--- src/rtl/bram_s1s9_port_b_arbiter_pkg.sv ---
// Shared types and geometry for the port-B arbiter of a 2048 x 9 (S9) block RAM port.
package bram_s1s9_port_b_arbiter_pkg;

  localparam int unsigned RAMB_S9_DEPTH = 2048;
  localparam int unsigned RAMB_S9_AW    = 11;
  localparam int unsigned RAMB_S9_DW    = 9;

  typedef enum logic [1:0] {
    StClear,
    StIdle,
    StLock0,
    StLock1
  } state_e;

endpackage

--- src/rtl/bram_s1s9_port_b_arbiter_rr_arb2.sv ---
// Two-input round-robin pick; on a tie the requester that did not win last time is granted.
module bram_s1s9_port_b_arbiter_rr_arb2 (
  input  logic       clk_i,
  input  logic       rst_i,
  input  logic [1:0] req_i,
  input  logic       upd_i,
  output logic [1:0] gnt_o
);

  logic last_q;

  always_comb begin
    gnt_o = 2'b00;
    unique case (req_i)
      2'b01:   gnt_o = 2'b01;
      2'b10:   gnt_o = 2'b10;
      2'b11:   gnt_o = last_q ? 2'b01 : 2'b10;
      default: gnt_o = 2'b00;
    endcase
  end

  // Reset to 1 so requester 0 wins the first tie.
  always_ff @(posedge clk_i or posedge rst_i) begin
    if (rst_i) begin
      last_q <= 1'b1;
    end else if (upd_i && (gnt_o != 2'b00)) begin
      last_q <= gnt_o[1];
    end
  end

endmodule

--- src/rtl/bram_s1s9_port_b_arbiter.sv ---
// Port-B sequencer: optional zero-fill after reset, then round-robin sharing with burst lock
// and a one-entry read tag that steers RVALID to the requester one cycle after its grant.
module bram_s1s9_port_b_arbiter
  import bram_s1s9_port_b_arbiter_pkg::*;
#(
  parameter bit          CLEAR_ON_RESET = 1'b1,
  parameter int unsigned ADDR_W         = RAMB_S9_AW
) (
  input  logic                  CLK,
  input  logic                  RST,
  input  logic                  REQ0,
  input  logic                  REQ1,
  input  logic                  WE0,
  input  logic                  WE1,
  input  logic                  LOCK0,
  input  logic                  LOCK1,
  input  logic [ADDR_W-1:0]     ADDR0,
  input  logic [ADDR_W-1:0]     ADDR1,
  input  logic [RAMB_S9_DW-1:0] DI0,
  input  logic [RAMB_S9_DW-1:0] DI1,
  output logic                  GNT0,
  output logic                  GNT1,
  output logic                  RVALID0,
  output logic                  RVALID1,
  output logic [RAMB_S9_DW-1:0] RDATA,
  output logic                  BUSY,
  output logic                  ENB,
  output logic                  WEB,
  output logic                  SSRB,
  output logic [ADDR_W-1:0]     ADDRB,
  output logic [7:0]            DIB,
  output logic                  DIPB,
  input  logic [7:0]            DOB,
  input  logic                  DOPB
);

  localparam state_e StReset = CLEAR_ON_RESET ? StClear : StIdle;
  localparam logic [ADDR_W-1:0] LastAddr = ADDR_W'(RAMB_S9_DEPTH - 1);

  state_e            state_q, state_d;
  logic [ADDR_W-1:0] cnt_q, cnt_d;
  logic              tag_valid_q, tag_valid_d;
  logic              tag_id_q, tag_id_d;
  logic [1:0]        arb_req, gnt;

  // Lock states expose only the owner to the arbiter; reset masks everything.
  always_comb begin
    arb_req = 2'b00;
    if (!RST) begin
      unique case (state_q)
        StIdle:  arb_req = {REQ1, REQ0};
        StLock0: arb_req = {1'b0, REQ0};
        StLock1: arb_req = {REQ1, 1'b0};
        default: arb_req = 2'b00;
      endcase
    end
  end

  bram_s1s9_port_b_arbiter_rr_arb2 u_rr_arb2 (
    .clk_i (CLK),
    .rst_i (RST),
    .req_i (arb_req),
    .upd_i (state_q != StClear),
    .gnt_o (gnt)
  );

  always_ff @(posedge CLK or posedge RST) begin
    if (RST) begin
      state_q     <= StReset;
      cnt_q       <= '0;
      tag_valid_q <= 1'b0;
      tag_id_q    <= 1'b0;
    end else begin
      state_q     <= state_d;
      cnt_q       <= cnt_d;
      tag_valid_q <= tag_valid_d;
      tag_id_q    <= tag_id_d;
    end
  end

  always_comb begin
    state_d = state_q;
    cnt_d   = cnt_q;
    unique case (state_q)
      StClear: begin
        cnt_d = cnt_q + 1'b1;
        if (cnt_q == LastAddr) state_d = StIdle;
      end
      StIdle: begin
        if (gnt[0] && LOCK0)      state_d = StLock0;
        else if (gnt[1] && LOCK1) state_d = StLock1;
      end
      StLock0: if (!REQ0 || !LOCK0) state_d = StIdle;
      StLock1: if (!REQ1 || !LOCK1) state_d = StIdle;
      default: state_d = StReset;
    endcase
  end

  always_comb begin
    ENB   = 1'b0;
    WEB   = 1'b0;
    ADDRB = '0;
    DIB   = '0;
    DIPB  = 1'b0;
    if (!RST && state_q == StClear) begin
      ENB   = 1'b1;
      WEB   = 1'b1;
      ADDRB = cnt_q;
    end else if (gnt[0]) begin
      ENB   = 1'b1;
      WEB   = WE0;
      ADDRB = ADDR0;
      DIB   = DI0[7:0];
      DIPB  = DI0[8];
    end else if (gnt[1]) begin
      ENB   = 1'b1;
      WEB   = WE1;
      ADDRB = ADDR1;
      DIB   = DI1[7:0];
      DIPB  = DI1[8];
    end
    tag_valid_d = (gnt != 2'b00) && !WEB;
    tag_id_d    = gnt[1];
  end

  assign GNT0    = gnt[0];
  assign GNT1    = gnt[1];
  assign RVALID0 = tag_valid_q && !tag_id_q;
  assign RVALID1 = tag_valid_q && tag_id_q;
  assign RDATA   = {DOPB, DOB};
  assign BUSY    = (state_q == StClear);
  assign SSRB    = 1'b0;

endmodule

--- config.mk ---
export PLATFORM = ihp-sg13g2
export DESIGN_NAME = bram_s1s9_port_b_arbiter
export DESIGN_NICKNAME = d
export VERILOG_FILES = /design/src/rtl/bram_s1s9_port_b_arbiter_pkg.sv /design/src/rtl/bram_s1s9_port_b_arbiter_rr_arb2.sv /design/src/rtl/bram_s1s9_port_b_arbiter.sv
export SDC_FILE = /design/constraint.sdc
export NUM_CORES = 1
export LEC_CHECK = 0
export BUFFER_PORTS_ARGS = -buffer_cell sg13g2_buf_4
export CAP_MARGIN = 25
export CORE_MARGIN = 22
export CORE_UTILIZATION = 45
export CTS_CLUSTER_DIAMETER = 120
export DETAILED_ROUTE_END_ITERATION = 10
export PLACE_DENSITY_LB_ADDON = 0.08
export RECOVER_POWER = 100
export REMOVE_ABC_BUFFERS = 1
export SETUP_SLACK_MARGIN = 0.2
export SLEW_MARGIN = 5
export SYNTH_ARGS = -nofsm -noshare
export SYNTH_HDL_FRONTEND = slang
export SYNTH_SLANG_ARGS = --single-unit
--- constraint.sdc ---
create_clock -name CLK -period 1.31 [get_ports CLK]
set_input_delay 0.131 -clock CLK [delete_from_list [all_inputs] [get_ports CLK]]
set_output_delay 0.131 -clock CLK [all_outputs]
set_load 0.02 [all_outputs]
=== After elaboration in Yosys (flattened, before gate mapping) ===
Cells that the tools add are included.

* Input bits: 57
* Word-level logic and storage cells: 62
* Output and inout port bits: 37
* Register bits after elaboration: 16

* Muxes and demuxes: 25
* Eq/ne operators: 11
* Add/subtract/negate cells: 1
* Reduce and logical (&&, ||, !) cells: 20

{| class="wikitable"
|+ Operators with widths
! cell !! count
|-
| $mux W11 || 3
|-
| $mux W8 || 3
|-
| $mux W2 || 7
|-
| $pmux W2 S3 || 2
|-
| $add A11 B1 Y11 const B || 1
|-
| $eq A11 B11 Y1 const B || 1
|-
| $mux W1 || 9
|-
| $eq A2 B2 Y1 const B || 4
|-
| $pmux W2 S4 || 1
|-
| $logic_and A1 B1 Y1 || 7
|-
| $logic_not A1 Y1 || 7
|-
| $eq A2 B1 Y1 const B || 2
|-
| $ne A2 B2 Y1 const B || 2
|-
| $reduce_and A4 Y1 || 1
|-
| $reduce_bool A2 Y1 || 2
|-
| $ne A3 B3 Y1 const B || 1
|-
| $logic_not A2 Y1 || 1
|-
| $logic_or A1 B1 Y1 || 2
|-
| $ne A2 B1 Y1 const B || 1
|}

=== Depth between registers and ports, before layout ===
Gate-level depths: netlist (run 1).

* Word-level depth: 10
* Gate-level depth with buffers: 6
* Depth with buffers taken out: 4

=== By module ===
From an unflattened synthesis (run 1), not the netlist that was laid out.

* Cell total of the unflattened synthesis: 153
* Area total of the unflattened synthesis: 2,089.3 µm²

{| class="wikitable"
|+ Modules (own cells, without submodules)
! module !! times used !! cells each !! area each (µm²) !! sequential area each (µm²)
|-
| bram_s1s9_port_b_arbiter || 1 || 144 || 1,975.0 || 734.8
|-
| bram_s1s9_port_b_arbiter_rr_arb2 || 1 || 9 || 114.3 || 49.0
|}

=== Least setup slack after synthesis (run 1) ===
No wires, ideal clock.

* Path type: flip-flop to output port
* From: reg state_q[1]
* To: out ADDRB[0]
* Cell stages (with the launch flop): 6
* Required time: 1.179 ns
* Path buffers: 1
* Slack: 0.293 ns
* Data arrival time: 0.886 ns
* Cell sequence: dfrbpq_1 > buf_2 > nor2_1 > and2_1 > a22oi_1 > o21ai_1

* Elaborated cells between the ends (all ways): 14
* Classes of those cells: 6 x eq/ne; 6 x mux; 2 x reduce/logical

{| class="wikitable"
|+ RTL lines
! what !! line !! source
|-
| from (decl) || bram_s1s9_port_b_arbiter.sv:40 || <nowiki>state_e state_q, state_d;</nowiki>
|-
| from (signal assigned) || bram_s1s9_port_b_arbiter.sv:69 || <nowiki>state_q <= StReset;</nowiki>
|-
| from (signal assigned) || bram_s1s9_port_b_arbiter.sv:74 || <nowiki>state_q <= state_d;</nowiki>
|-
| $logic_not A2 Y1 || -- ||
|-
| named net BUSY || bram_s1s9_port_b_arbiter.sv:26 || <nowiki>output logic BUSY,</nowiki>
|-
| $logic_and A1 B1 Y1 || bram_s1s9_port_b_arbiter.sv:105 || <nowiki>if (!RST && state_q == StClear) begin</nowiki>
|-
| $mux W11 || bram_s1s9_port_b_arbiter.sv:105 ||
|-
| to (decl) || bram_s1s9_port_b_arbiter.sv:30 || <nowiki>output logic [ADDR_W-1:0] ADDRB,</nowiki>
|}

The timed path passes the listed nets, and every way through them passes these cells.

=== Final worst setup path (run 1) ===
* From: reg state_q[1]
* To: out WEB

* Cells in the longest elaborated chain, start to end: 8
* Elaborated cells between the ends (all ways): 14
* Classes of those cells: 6 x eq/ne; 6 x mux; 2 x reduce/logical

{| class="wikitable"
|+ RTL lines
! what !! line !! source
|-
| $eq A2 B2 Y1 / $eq A2 B1 Y1 (equally long branches) || bram_s1s9_port_b_arbiter.sv:50 || <nowiki>unique case (state_q)</nowiki>
|-
| $pmux W2 S3 || bram_s1s9_port_b_arbiter.sv:50 ||
|-
| $mux W2 || bram_s1s9_port_b_arbiter.sv:49 || <nowiki>if (!RST) begin</nowiki>
|-
| $eq A2 B2 Y1 / $eq A2 B1 Y1 (equally long branches) || bram_s1s9_port_b_arbiter_rr_arb2.sv:14 || <nowiki>unique case (req_i)</nowiki>
|-
| $pmux W2 S3 || bram_s1s9_port_b_arbiter_rr_arb2.sv:14 ||
|-
| $mux W1 || bram_s1s9_port_b_arbiter.sv:115 || <nowiki>end else if (gnt[1]) begin</nowiki>
|-
| $mux W1 || bram_s1s9_port_b_arbiter.sv:109 || <nowiki>end else if (gnt[0]) begin</nowiki>
|-
| $mux W1 * || bram_s1s9_port_b_arbiter.sv:105 ||
|-
| to (decl) || bram_s1s9_port_b_arbiter.sv:28 || <nowiki>output logic WEB,</nowiki>
|}

Mark *: on every way between the ends. The rest lies on a longest branch, timed or not.

==> impl_results.md, run 1 <==
- Outcome: complete, but fails checks
- Failing checks: setup timing
- Via count: 1472
- Startpoint Class: register
- FF+latch count, synth: 16
- Final period utilization: 1.01
- P per Cell Area: 626 nW/um^2
- Post-Syn Area: 2130 um^2
- Commonest cells after routing, fill and taps aside: buf_4 (69), inv_1 (24), o21ai_1 (23), buf_1 (18), nand2_1 (16)
- Worst Hold Class: in -> reg
- Post-route core utilization: 0.774
- Root buffer cell: buf_2
- WS Path Type: reg -> out
- Sequential group share of total power: 0.414
- Clock Tree Buf Depth: 2
- # IOs: 94
- Die ar.: 12700 um^2
- Clock Latency Late Sink: 0.19 ns
- Port Buf Inserts: 74
- Detailed Place HPWL: 5420 um
- Hold Buf Count CTS: 0
- Gr ovfl total: 0
- TritonCTS clock tree: built
- Comb pwr share: 0.504
- Synth cell types: 26
- Final setup violation count: 5
- DRT Wirelength: 7010 um
- Max Cap Viol: 0
- Vias in the first global route: 1483
- Critical path required time: 1.18 ns
- First-pass GRT wire length: 10300 um
- Synthesis-to-layout area growth: 69.8%
- Most common cell after layout, fill and taps aside: buf_4
- FMAX: 0.753 GHz
- Pins over their fanout limit: 0
- Clock network power share: 0.082
- Int Power: 1.54 mW
- Clock skew: 0.00628 ns
- Layout cell share with drive strength beyond 1: 0.412
- CP Capture Type: output port
- Fin area: 3610 um^2
- Syn Area/Cell: 12.9 um^2
- Setup ws final: -0.0183 ns
- Die extent in x: 113 um
- Starting density of the core: 0.456
- ANT nets after route: 0
- N_diodes: 0
- GRT Total Usage: 0.0756
- Row cnt: 18
- Synth Warn #: 1
- Slew @ Worst Pin: 0.214 ns
- Switching pwr: 0.720 mW
- Largest net degree at the start of global routing: 9
- Pwr Total: 2.26 mW
- Clock slew at reported path FFs: 0.05 ns
- Layout Nets: 319
- Fillers: 196
- Primary FF master, synth: dfrbpq_1
- Clk sinks: 16
- Fin. Hold Viols: 0
- Slew margin rel.: 0.915
- Tapcell Cnt: 0
- GPL Wtd Cong: 0.579
- CTS buffer count: 5
- Detail-routed net length per standard cell: 27.0 um
- Final Slew Violations: 0
- DRC Markers: 0
- Drt via density: 5.66
- RSZ-0062 raised after global routing: yes
- Die Y: 113 um
- VDD IR max: 0.00745 V
- Share of the yosys chip area belonging to registers: 0.368
- DP Area: 3200 um^2
- CP max FO: 3
- Lkg Pwr: 105 nW
- DRT Pass-1 Iters: 4
- Cells after synthesis: 165
- H-tree level count: 2
- Initial antenna violation count: 0
- DR iter-0 viols: 88
- Core area: 4670 um^2
- Sw Share: 0.318
- Crit path DAT: 1.20 ns
- Post-layout minimum cycle time: 1.33 ns
==> Yosys cell counts, types with 2 or more instances <==
| library cell | count | area, um^2 |
|---|---|---|
| inv_1 | 25 | 136 |
| o21ai_1 | 23 | 209 |
| nand2_1 | 18 | 131 |
| dfrbpq_1 | 16 | 784 |
| a22oi_1 | 12 | 130 |
| buf_1 | 11 | 79.8 |
| xnor2_1 | 7 | 102 |
| a21oi_1 | 6 | 54.4 |
| buf_2 | 6 | 54.4 |
| nand3_1 | 5 | 45.4 |
| nand2b_1 | 4 | 36.3 |
| nor2b_1 | 4 | 36.3 |
| xor2_1 | 4 | 58.1 |
| and2_1 | 3 | 27.2 |
| nor2_1 | 3 | 21.8 |
| nor3_1 | 3 | 27.2 |
| a221oi_1 | 2 | 29.0 |
| and3_1 | 2 | 25.4 |
| nand2_2 | 2 | 21.8 |
| nand3b_1 | 2 | 25.4 |
| nand4_1 | 2 | 21.8 |
==> cell type report <==
class,count,area (um^2),share of cell area
repair buffers,107,1540,0.426
clock buffers,5,45.4,0.0126
inverters,25,142,0.0392
flip-flops and latches,16,787,0.218
multi-input cells,106,1090,0.303
tie cells,1,7.26,0.00201
==> power groups by stage <==
stage / registers (mW) / clock network, mW / logic, mW
6_report: 0.937 / 0.186 / 1.14
5_1_grt: 0.947 / 0.213 / 1.21
4_1_cts: 0.936 / 0.189 / 1.03
3_5_place_dp: 0.942 / 0 / 0.859
3_3_place_gp: 0.934 / 0 / 0.841
2_1_floorplan: 0.937 / 0 / 0.415
==> sequential cells by signal (all words and copies together) (netlist names) <==
signal	flops
u_rr_arb2.last_q	1
cnt_q	11
tag_id_q	1
tag_valid_q	1
state_q	2
==> cells by family (layout without fill, tap and decap cells) <==
kind of cell,Yosys count,count (layout),share of synthesized area
DFF,16,16,0.368
and+or+nand+nor,51,51,0.219
other,1,1,0.00341
AOI/OAI and AO/OA,43,43,0.198
muxes,1,1,0.00853
xor gates and xnor gates,11,11,0.0750
buffers and inverters,42,137,0.127
==> worst paths after layout <==
| path | start | end | slack (ns) | depth (start not counted) |
|---|---|---|---|---|
| setup / recovery | state_q[1] | WEB | -0.02 | 8 |
| hold / removal | LOCK1 | state_q[1] | 0.12 | 3 |
| setup reg to reg | state_q[1] | tag_valid_q | 0.16 | 8 |
| hold reg to reg | cnt_q[10] | cnt_q[10] | 0.31 | 1 |
| max in group asynchronous | RST | cnt_q[1] | 0.68 | 3 |
| min in group asynchronous | RST | tag_id_q | 0.36 | 2 |
==> timing repair <==
| action | CTS | global route |
|---|---|---|
| setup endpoints to repair | 23 | 27 |
| pin swaps | 7 | 8 |
| setup buffers | 11 | 4 |
| resized for setup | 25 | 13 |
==> layer usage <==
layer   up-vias  global-route usage  wire length (um)
Metal1      742                   -                 -
Metal5        -                   0                 0
Metal3       41               0.105              2660
Metal4        0             0.00194               247
Metal2      689               0.210              4100
==> critical path, cell delays in order, from the launching register on <==
cell and delay, ns:
dfrbpq_2 0.21, nand2b_2 0.13, o21ai_1 0.16, buf_1 0.11, buf_1 0.06, buf_1 0.06, nand3_1 0.13, nand2_2 0.07
buf_8 0.08
==> stage by stage <==
step / TNS, ns / instances / worst slack (ns) / hold slack, ns
CTS: 0 / 256 / 0.0607 / 0.122
floorplan: -2.78 / 148 / -0.152 / 0.239
global placement: 0 / 240 / 0.163 / 0.262
detailed placement: 0 / 240 / 0.103 / 0.262
global route: -1.30 / 260 / -0.0990 / 0.107
finish: -0.0343 / 260 / -0.0183 / 0.124
(Power assumes the default switching activity.)
==> run 2, diff against run 1 <==
Settings changed: PLACE_DENSITY_LB_ADDON 0.08 to 0.12, TNS_END_PERCENT set to 30.
==> impl_results.md, run 2 (synthesis gave the netlist of run 1 again) <==
- Clock Tree Buf Depth: 2 (unchanged)
- CP top delay family: compound AO/OA/AOI/OAI gates (was simple AND/OR/NAND/NOR gates)
- Crit-path cells: nand2b_2 > o21ai_1 > nand2_2 > buf_8 > o21ai_1 > buf_4 (was nand2b_2 > o21ai_1 > buf_1 > buf_1 > buf_1 > nand3_1 > nand2_2 > buf_8)
- H-tree level count: 2 (unchanged)
- Worst Hold Depth: 3 (unchanged)
- Slew margin rel.: 0.888 (was 0.915)
- CP max-delay cell: dfrbpq_2 (unchanged)
- GPL Wtd Cong: 0.527 (was 0.579)
- DP Area: 3190 um^2 (was 3200 um^2)
- Die ar.: 12700 um^2 (unchanged)
- Post-layout minimum cycle time: 1.34 ns (was 1.33 ns)
- Final Slew Violations: 0 (unchanged)
- CP Capture Type: output port (unchanged)
- Starting density of the core: 0.456 (unchanged)
- N_diodes: 0 (unchanged)
- Detailed Place HPWL: 5510 um (was 5420 um)
- Startpoint Class: register (unchanged)
- WS Path Type: reg -> out (unchanged)
- Initial antenna violation count: 0 (unchanged)
- Largest net degree at the start of global routing: 9 (unchanged)
- Layout cell share with drive strength beyond 1: 0.392 (was 0.412)
- R2r worst-path depth: 5 (was 8)
- Via count: 1409 (was 1472)
- P per Cell Area: 620 nW/um^2 (was 626 nW/um^2)
- WHS Endpoint: state_q[1] (unchanged)
- DRT Pass-1 Iters: 4 (unchanged)
- GRT Total Usage: 0.0758 (was 0.0756)
- Largest Register: cnt_q (unchanged)
- Setup TNS: -0.0416 ns (was -0.0343 ns)
- Critical path required time: 1.18 ns (about the same)
- Sequential group share of total power: 0.443 (was 0.414)
- TritonCTS clock tree: built (unchanged)
- Pins over their fanout limit: 0 (unchanged)
- Synthesis-to-layout area growth: 60.1% (was 69.8%)
- Fillers: 235 (was 196)
- Fin area: 3410 um^2 (was 3610 um^2)
- Tapcell Cnt: 0 (unchanged)
- RSZ-0062 raised after global routing: yes (unchanged)
- Port Buf Inserts: 74 (unchanged)
- FMAX: 0.747 GHz (was 0.753 GHz)
- Int Power: 1.42 mW (was 1.54 mW)
- Outcome: complete, but fails checks (unchanged)
- Gr ovfl total: 0 (unchanged)
- Biggest regs: cnt_q: 11 flops, state_q: 2 flops (unchanged)
- Core area: 4670 um^2 (unchanged)
- Setup ws final: -0.0288 ns (was -0.0183 ns)
- Clock skew: 0.00484 ns (was 0.00628 ns)
- Max incr delay on CP: 0.21 ns (about the same)
- Fin. Hold Viols: 0 (unchanged)
- Layout Nets: 309 (was 319)
- ANT nets after route: 0 (unchanged)
- Levels on crit path: 6 (was 8)
- Drt via density: 5.64 (was 5.66)
- Final setup violation count: 5 (unchanged)
- VDD IR max: 0.00460 V (was 0.00745 V)
- WP buf/inv: 2 (was 4)
- Clock slew at reported path FFs: 0.05 ns (about the same)
- DR iter-0 viols: 83 (was 88)
- DRT Wirelength: 6820 um (was 7010 um)
- Root buffer cell: buf_2 (unchanged)
- # IOs: 94 (unchanged)
- Hold Buf Count CTS: 0 (unchanged)
- Final period utilization: 1.02 (was 1.01)
- Switching pwr: 0.691 mW (was 0.720 mW)
- Vias in the first global route: 1485 (was 1483)
- Row cnt: 18 (unchanged)
- Detail-routed net length per standard cell: 27.3 um (was 27.0 um)
- CTS buffer count: 5 (unchanged)
- Hold Crit Start: LOCK1 (unchanged)
- Clock network power share: 0.088 (was 0.082)
- Lkg Pwr: 108 nW (was 105 nW)
- Die Y: 113 um (unchanged)
- R2R setup slack: 0.12 ns (was 0.16 ns)
- Die extent in x: 113 um (unchanged)
- Sw Share: 0.327 (was 0.318)
- Slew @ Worst Pin: 0.280 ns (was 0.214 ns)
- Post-route core utilization: 0.730 (was 0.774)
- Clk sinks: 16 (unchanged)
- Clock Latency Late Sink: 0.19 ns (about the same)
- Comb pwr share: 0.470 (was 0.504)
- Max Cap Viol: 0 (unchanged)
- Failing checks: setup timing (unchanged)
- Commonest cells after routing, fill and taps aside: buf_4 (72), inv_1 (25), o21ai_1 (23), nand2_1 (16), buf_1 (15) (was buf_4 (69), inv_1 (24), o21ai_1 (23), buf_1 (18), nand2_1 (16))
- First-pass GRT wire length: 10200 um (was 10300 um)
- Most common cell after layout, fill and taps aside: buf_4 (unchanged)
- DRC Markers: 0 (unchanged)
- Crit path DAT: 1.21 ns (was 1.20 ns)
- Max reg flops: 11 (unchanged)
- Reg2Reg Launch Point: state_q[1] (unchanged)
- Top cell by count, worst path: o21ai_1 (was buf_1)
- Capturing point of the worst reg2reg path: cnt_q[10] (was tag_valid_q)
- CP max FO: 7 (was 3)
- Worst Hold Class: in -> reg (unchanged)
==> run 2: routing by layer <==
metal	up-vias	track usage	routed length, um
Metal1	719	-	-
Metal2	657	0.221	4290
Metal3	33	0.0974	2330
Metal4	0	0.00233	202
Metal5	-	0	0
==> run 2: worst max path at each step <==
| stage | startpoint | end | slack (ns) |
|---|---|---|---|
| finish | state_q[1] | ADDRB[10] | -0.03 |
| global placement | state_q[1] | ADDRB[4] | 0.16 |
| detailed placement | state_q[1] | ADDRB[10] | 0.08 |
| floorplan | state_q[0] | ADDRB[10] | -0.15 |
| CTS | state_q[1] | ADDRB[10] | 0.04 |
| global route | state_q[1] | ADDRB[10] | -0.10 |
==> run 2: power by group through the flow <==
stage / Combinational (mW) / Clock (mW) / Sequential [mW]
6_report: 0.993 / 0.185 / 0.935
5_1_grt: 1.06 / 0.209 / 0.946
4_1_cts: 0.943 / 0.191 / 0.929
3_5_place_dp: 0.861 / 0 / 0.937
3_3_place_gp: 0.839 / 0 / 0.929
2_1_floorplan: 0.415 / 0 / 0.937
==> run 2: per-stage QoR <==
stage          power, mW  worst slack [ns]  hold WS [ns]  std cells
3_5_place_dp        1.80            0.0843         0.262        238
5_1_grt             2.22            -0.101         0.123        250
3_3_place_gp        1.77             0.161         0.262        238
4_1_cts             2.06            0.0447         0.134        249
2_1_floorplan       1.35            -0.152         0.239        148
6_report            2.11           -0.0288         0.140        250
==> run 2: worst min-delay path, stage by stage <==
cell      delay (ns)
buf_4           0.06
nand2_2         0.03
a221oi_1        0.07
==> run 2: cell type report <==
| cell class | count | area, um^2 | share of cell area |
|---|---|---|---|
| Clock buffer | 5 | 45.4 | 0.0133 |
| Multi-Input combinational cell | 106 | 1090 | 0.321 |
| Sequential cell | 16 | 787 | 0.231 |
| Timing Repair Buffer | 97 | 1340 | 0.393 |
| Inverter | 25 | 136 | 0.0399 |
| Tie cell | 1 | 7.26 | 0.00213 |
==> run 2: what timing repair did <==
action	in CTS	in global routing
setup endpoints to repair	27	30
pin swaps	5	18
setup buffers	6	1
gates resized for setup	18	9
==> run 3, diff against run 2 <==
Settings changed: PLACE_DENSITY set to 0.84, PLACE_DENSITY_LB_ADDON 0.12 to unset.
==> impl_results.md, run 3 (synthesis gave the netlist of run 1 again) <==
- Fin area: 3410 um^2 (unchanged)
- DRC Markers: 0 (unchanged)
- Clock slew at reported path FFs: 0.05 ns (about the same)
- Detail-routed net length per standard cell: 25.4 um (was 27.3 um)
- Clock Latency Late Sink: 0.19 ns (about the same)
- Slew margin rel.: 0.879 (was 0.888)
- Max Cap Viol: 0 (unchanged)
- Layout cell share with drive strength beyond 1: 0.367 (was 0.392)
- Core area: 4670 um^2 (unchanged)
- P per Cell Area: 608 nW/um^2 (was 620 nW/um^2)
- RSZ-0062 raised after global routing: yes (unchanged)
- ANT nets after route: 0 (unchanged)
- GPL Wtd Cong: 0.510 (was 0.527)
- Drt via density: 5.56 (was 5.64)
- Slew @ Worst Pin: 0.302 ns (was 0.280 ns)
- Detailed Place HPWL: 5280 um (was 5510 um)
- Switching pwr: 0.665 mW (was 0.691 mW)
- Startpoint Class: register (unchanged)
- Clock Tree Buf Depth: 2 (unchanged)
- Gr ovfl total: 0 (unchanged)
- Post-layout minimum cycle time: 1.26 ns (was 1.34 ns)
- DR iter-0 viols: 69 (was 83)
- Int Power: 1.41 mW (was 1.42 mW)
- Sequential group share of total power: 0.452 (was 0.443)
- Clock network power share: 0.089 (was 0.088)
- DRT Wirelength: 6570 um (was 6820 um)
- FMAX: 0.793 GHz (was 0.747 GHz)
- Most common cell after layout, fill and taps aside: buf_4 (unchanged)
- Crit path DAT: 1.13 ns (was 1.21 ns)
- Layout Nets: 318 (was 309)
- Final setup violation count: 0 (was 5)
- Die ar.: 12700 um^2 (unchanged)
- CP max-delay cell: dfrbpq_2 (unchanged)
- CTS buffer count: 5 (unchanged)
- Port Buf Inserts: 74 (unchanged)
- TritonCTS clock tree: built (unchanged)
- VDD IR max: 0.00551 V (was 0.00460 V)
- Root buffer cell: buf_2 (unchanged)
- Final period utilization: 0.962 (was 1.02)
- Pins over their fanout limit: 0 (unchanged)
- Fillers: 232 (was 235)
- Max incr delay on CP: 0.21 ns (about the same)
- Top cell by count, worst path: o21ai_1 (unchanged)
- Tapcell Cnt: 0 (unchanged)
- Largest net degree at the start of global routing: 9 (unchanged)
- # IOs: 94 (unchanged)
- Synthesis-to-layout area growth: 60.1% (unchanged)
- Hold Buf Count CTS: 0 (unchanged)
- Clk sinks: 16 (unchanged)
- Comb pwr share: 0.459 (was 0.470)
- H-tree level count: 2 (unchanged)
- Die extent in x: 113 um (unchanged)
- Row cnt: 18 (unchanged)
- Clock skew: 0.0118 ns (was 0.00484 ns)
- DP Area: 3190 um^2 (about the same)
- First-pass GRT wire length: 10100 um (was 10200 um)
- Sw Share: 0.321 (was 0.327)
- Largest Register: cnt_q (unchanged)
- Biggest regs: cnt_q: 11 flops, state_q: 2 flops (unchanged)
- Starting density of the core: 0.456 (unchanged)
- Outcome: finished, final reports clean (was complete, but fails checks)
- Setup TNS: 0 ns (was -0.0416 ns)
- Worst Hold Class: in -> reg (unchanged)
- Vias in the first global route: 1445 (was 1485)
- Final Slew Violations: 0 (unchanged)
- Die Y: 113 um (unchanged)
- CP Capture Type: output port (unchanged)
- Fin. Hold Viols: 0 (unchanged)
- Commonest cells after routing, fill and taps aside: buf_4 (72), buf_1 (26), inv_1 (25), o21ai_1 (23), nand2_1 (17) (was buf_4 (72), inv_1 (25), o21ai_1 (23), nand2_1 (16), buf_1 (15))
- DP Worst Slack: 0.113 ns (was 0.0843 ns)
- CP max FO: 7 (unchanged)
- Max reg flops: 11 (unchanged)
- N_diodes: 0 (unchanged)
- Initial antenna violation count: 0 (unchanged)
- Critical path required time: 1.18 ns (about the same)
- GRT Total Usage: 0.0749 (was 0.0758)
- Via count: 1439 (was 1409)
- DRT Pass-1 Iters: 4 (unchanged)
- Crit-path cells: nand2b_1 > o21ai_1 > nand2_2 > buf_2 > o21ai_1 > buf_4 (was nand2b_2 > o21ai_1 > nand2_2 > buf_8 > o21ai_1 > buf_4)
- WS Path Type: reg -> out (unchanged)
- Lkg Pwr: 108 nW (about the same)
- Setup ws final: 0.0496 ns (was -0.0288 ns)
run 3: cell types whose count changed in the layout (fill, tap and decap cells not counted), sizes merged:
| cell | before | now |
|---|---|---|
| buf | 102 | 111 |
run 3: repair_timing:
item / 4_1_cts / 5_1_grt
endpoints found under the setup margin: 23 / 28
setup buffers: 17 / 1
gates resized for setup: 13 / 4
pin swaps: 5 / 7
run 3: worst paths after layout:
check,startpoint,to,slack (ns),cells after the start
worst max-delay path,state_q[1],ADDRB[3],0.05,6
worst min-delay path,LOCK1,state_q[1],0.15,3
worst max register to register,state_q[0],state_q[1],0.06,11
worst min register to register,cnt_q[7],cnt_q[7],0.29,1
max in group asynchronous,RST,cnt_q[9],0.61,3
min in group asynchronous,RST,cnt_q[3],0.40,2
run 3: layer usage:
layer   routed length (um)  GRT usage
Metal5                   0          0
Metal4                 451    0.00272
Metal3                2260     0.0931
Metal2                3860      0.222
run 3: metrics by stage:
step	hold slack [ns]	util	cells	power (mW)
after floorplan	0.239	-	148	1.35
after global placement	0.262	0.683	236	1.76
after detailed placement	0.262	0.683	236	1.78
after CTS	0.137	0.730	258	2.04
after global routing	0.127	0.730	259	2.19
final	0.149	0.730	259	2.07
run 3: cell type report:
class                      count  area, um^2  area share
inverter                      25         136      0.0399
multi-input combinational    106        1080       0.317
clock buffer                   5        45.4      0.0133
sequential                    16         789       0.232
timing repair buffer         106        1350       0.396
tie                            1        7.26     0.00213
run 3: power by group through the flow:
stage / registers [mW] / clock network (mW) / logic [mW]
2_1_floorplan: 0.937 / 0 / 0.415
3_3_place_gp: 0.941 / 0 / 0.824
3_5_place_dp: 0.946 / 0 / 0.834
4_1_cts: 0.930 / 0.182 / 0.931
5_1_grt: 0.947 / 0.212 / 1.03
6_report: 0.937 / 0.185 / 0.951
run 3: critical path: cells and delay by family (launching register included):
family | cells | cell delay (ns)
simple gates | 2 | 0.21
flops | 1 | 0.21
buf+inv | 2 | 0.25
compound gates | 2 | 0.27
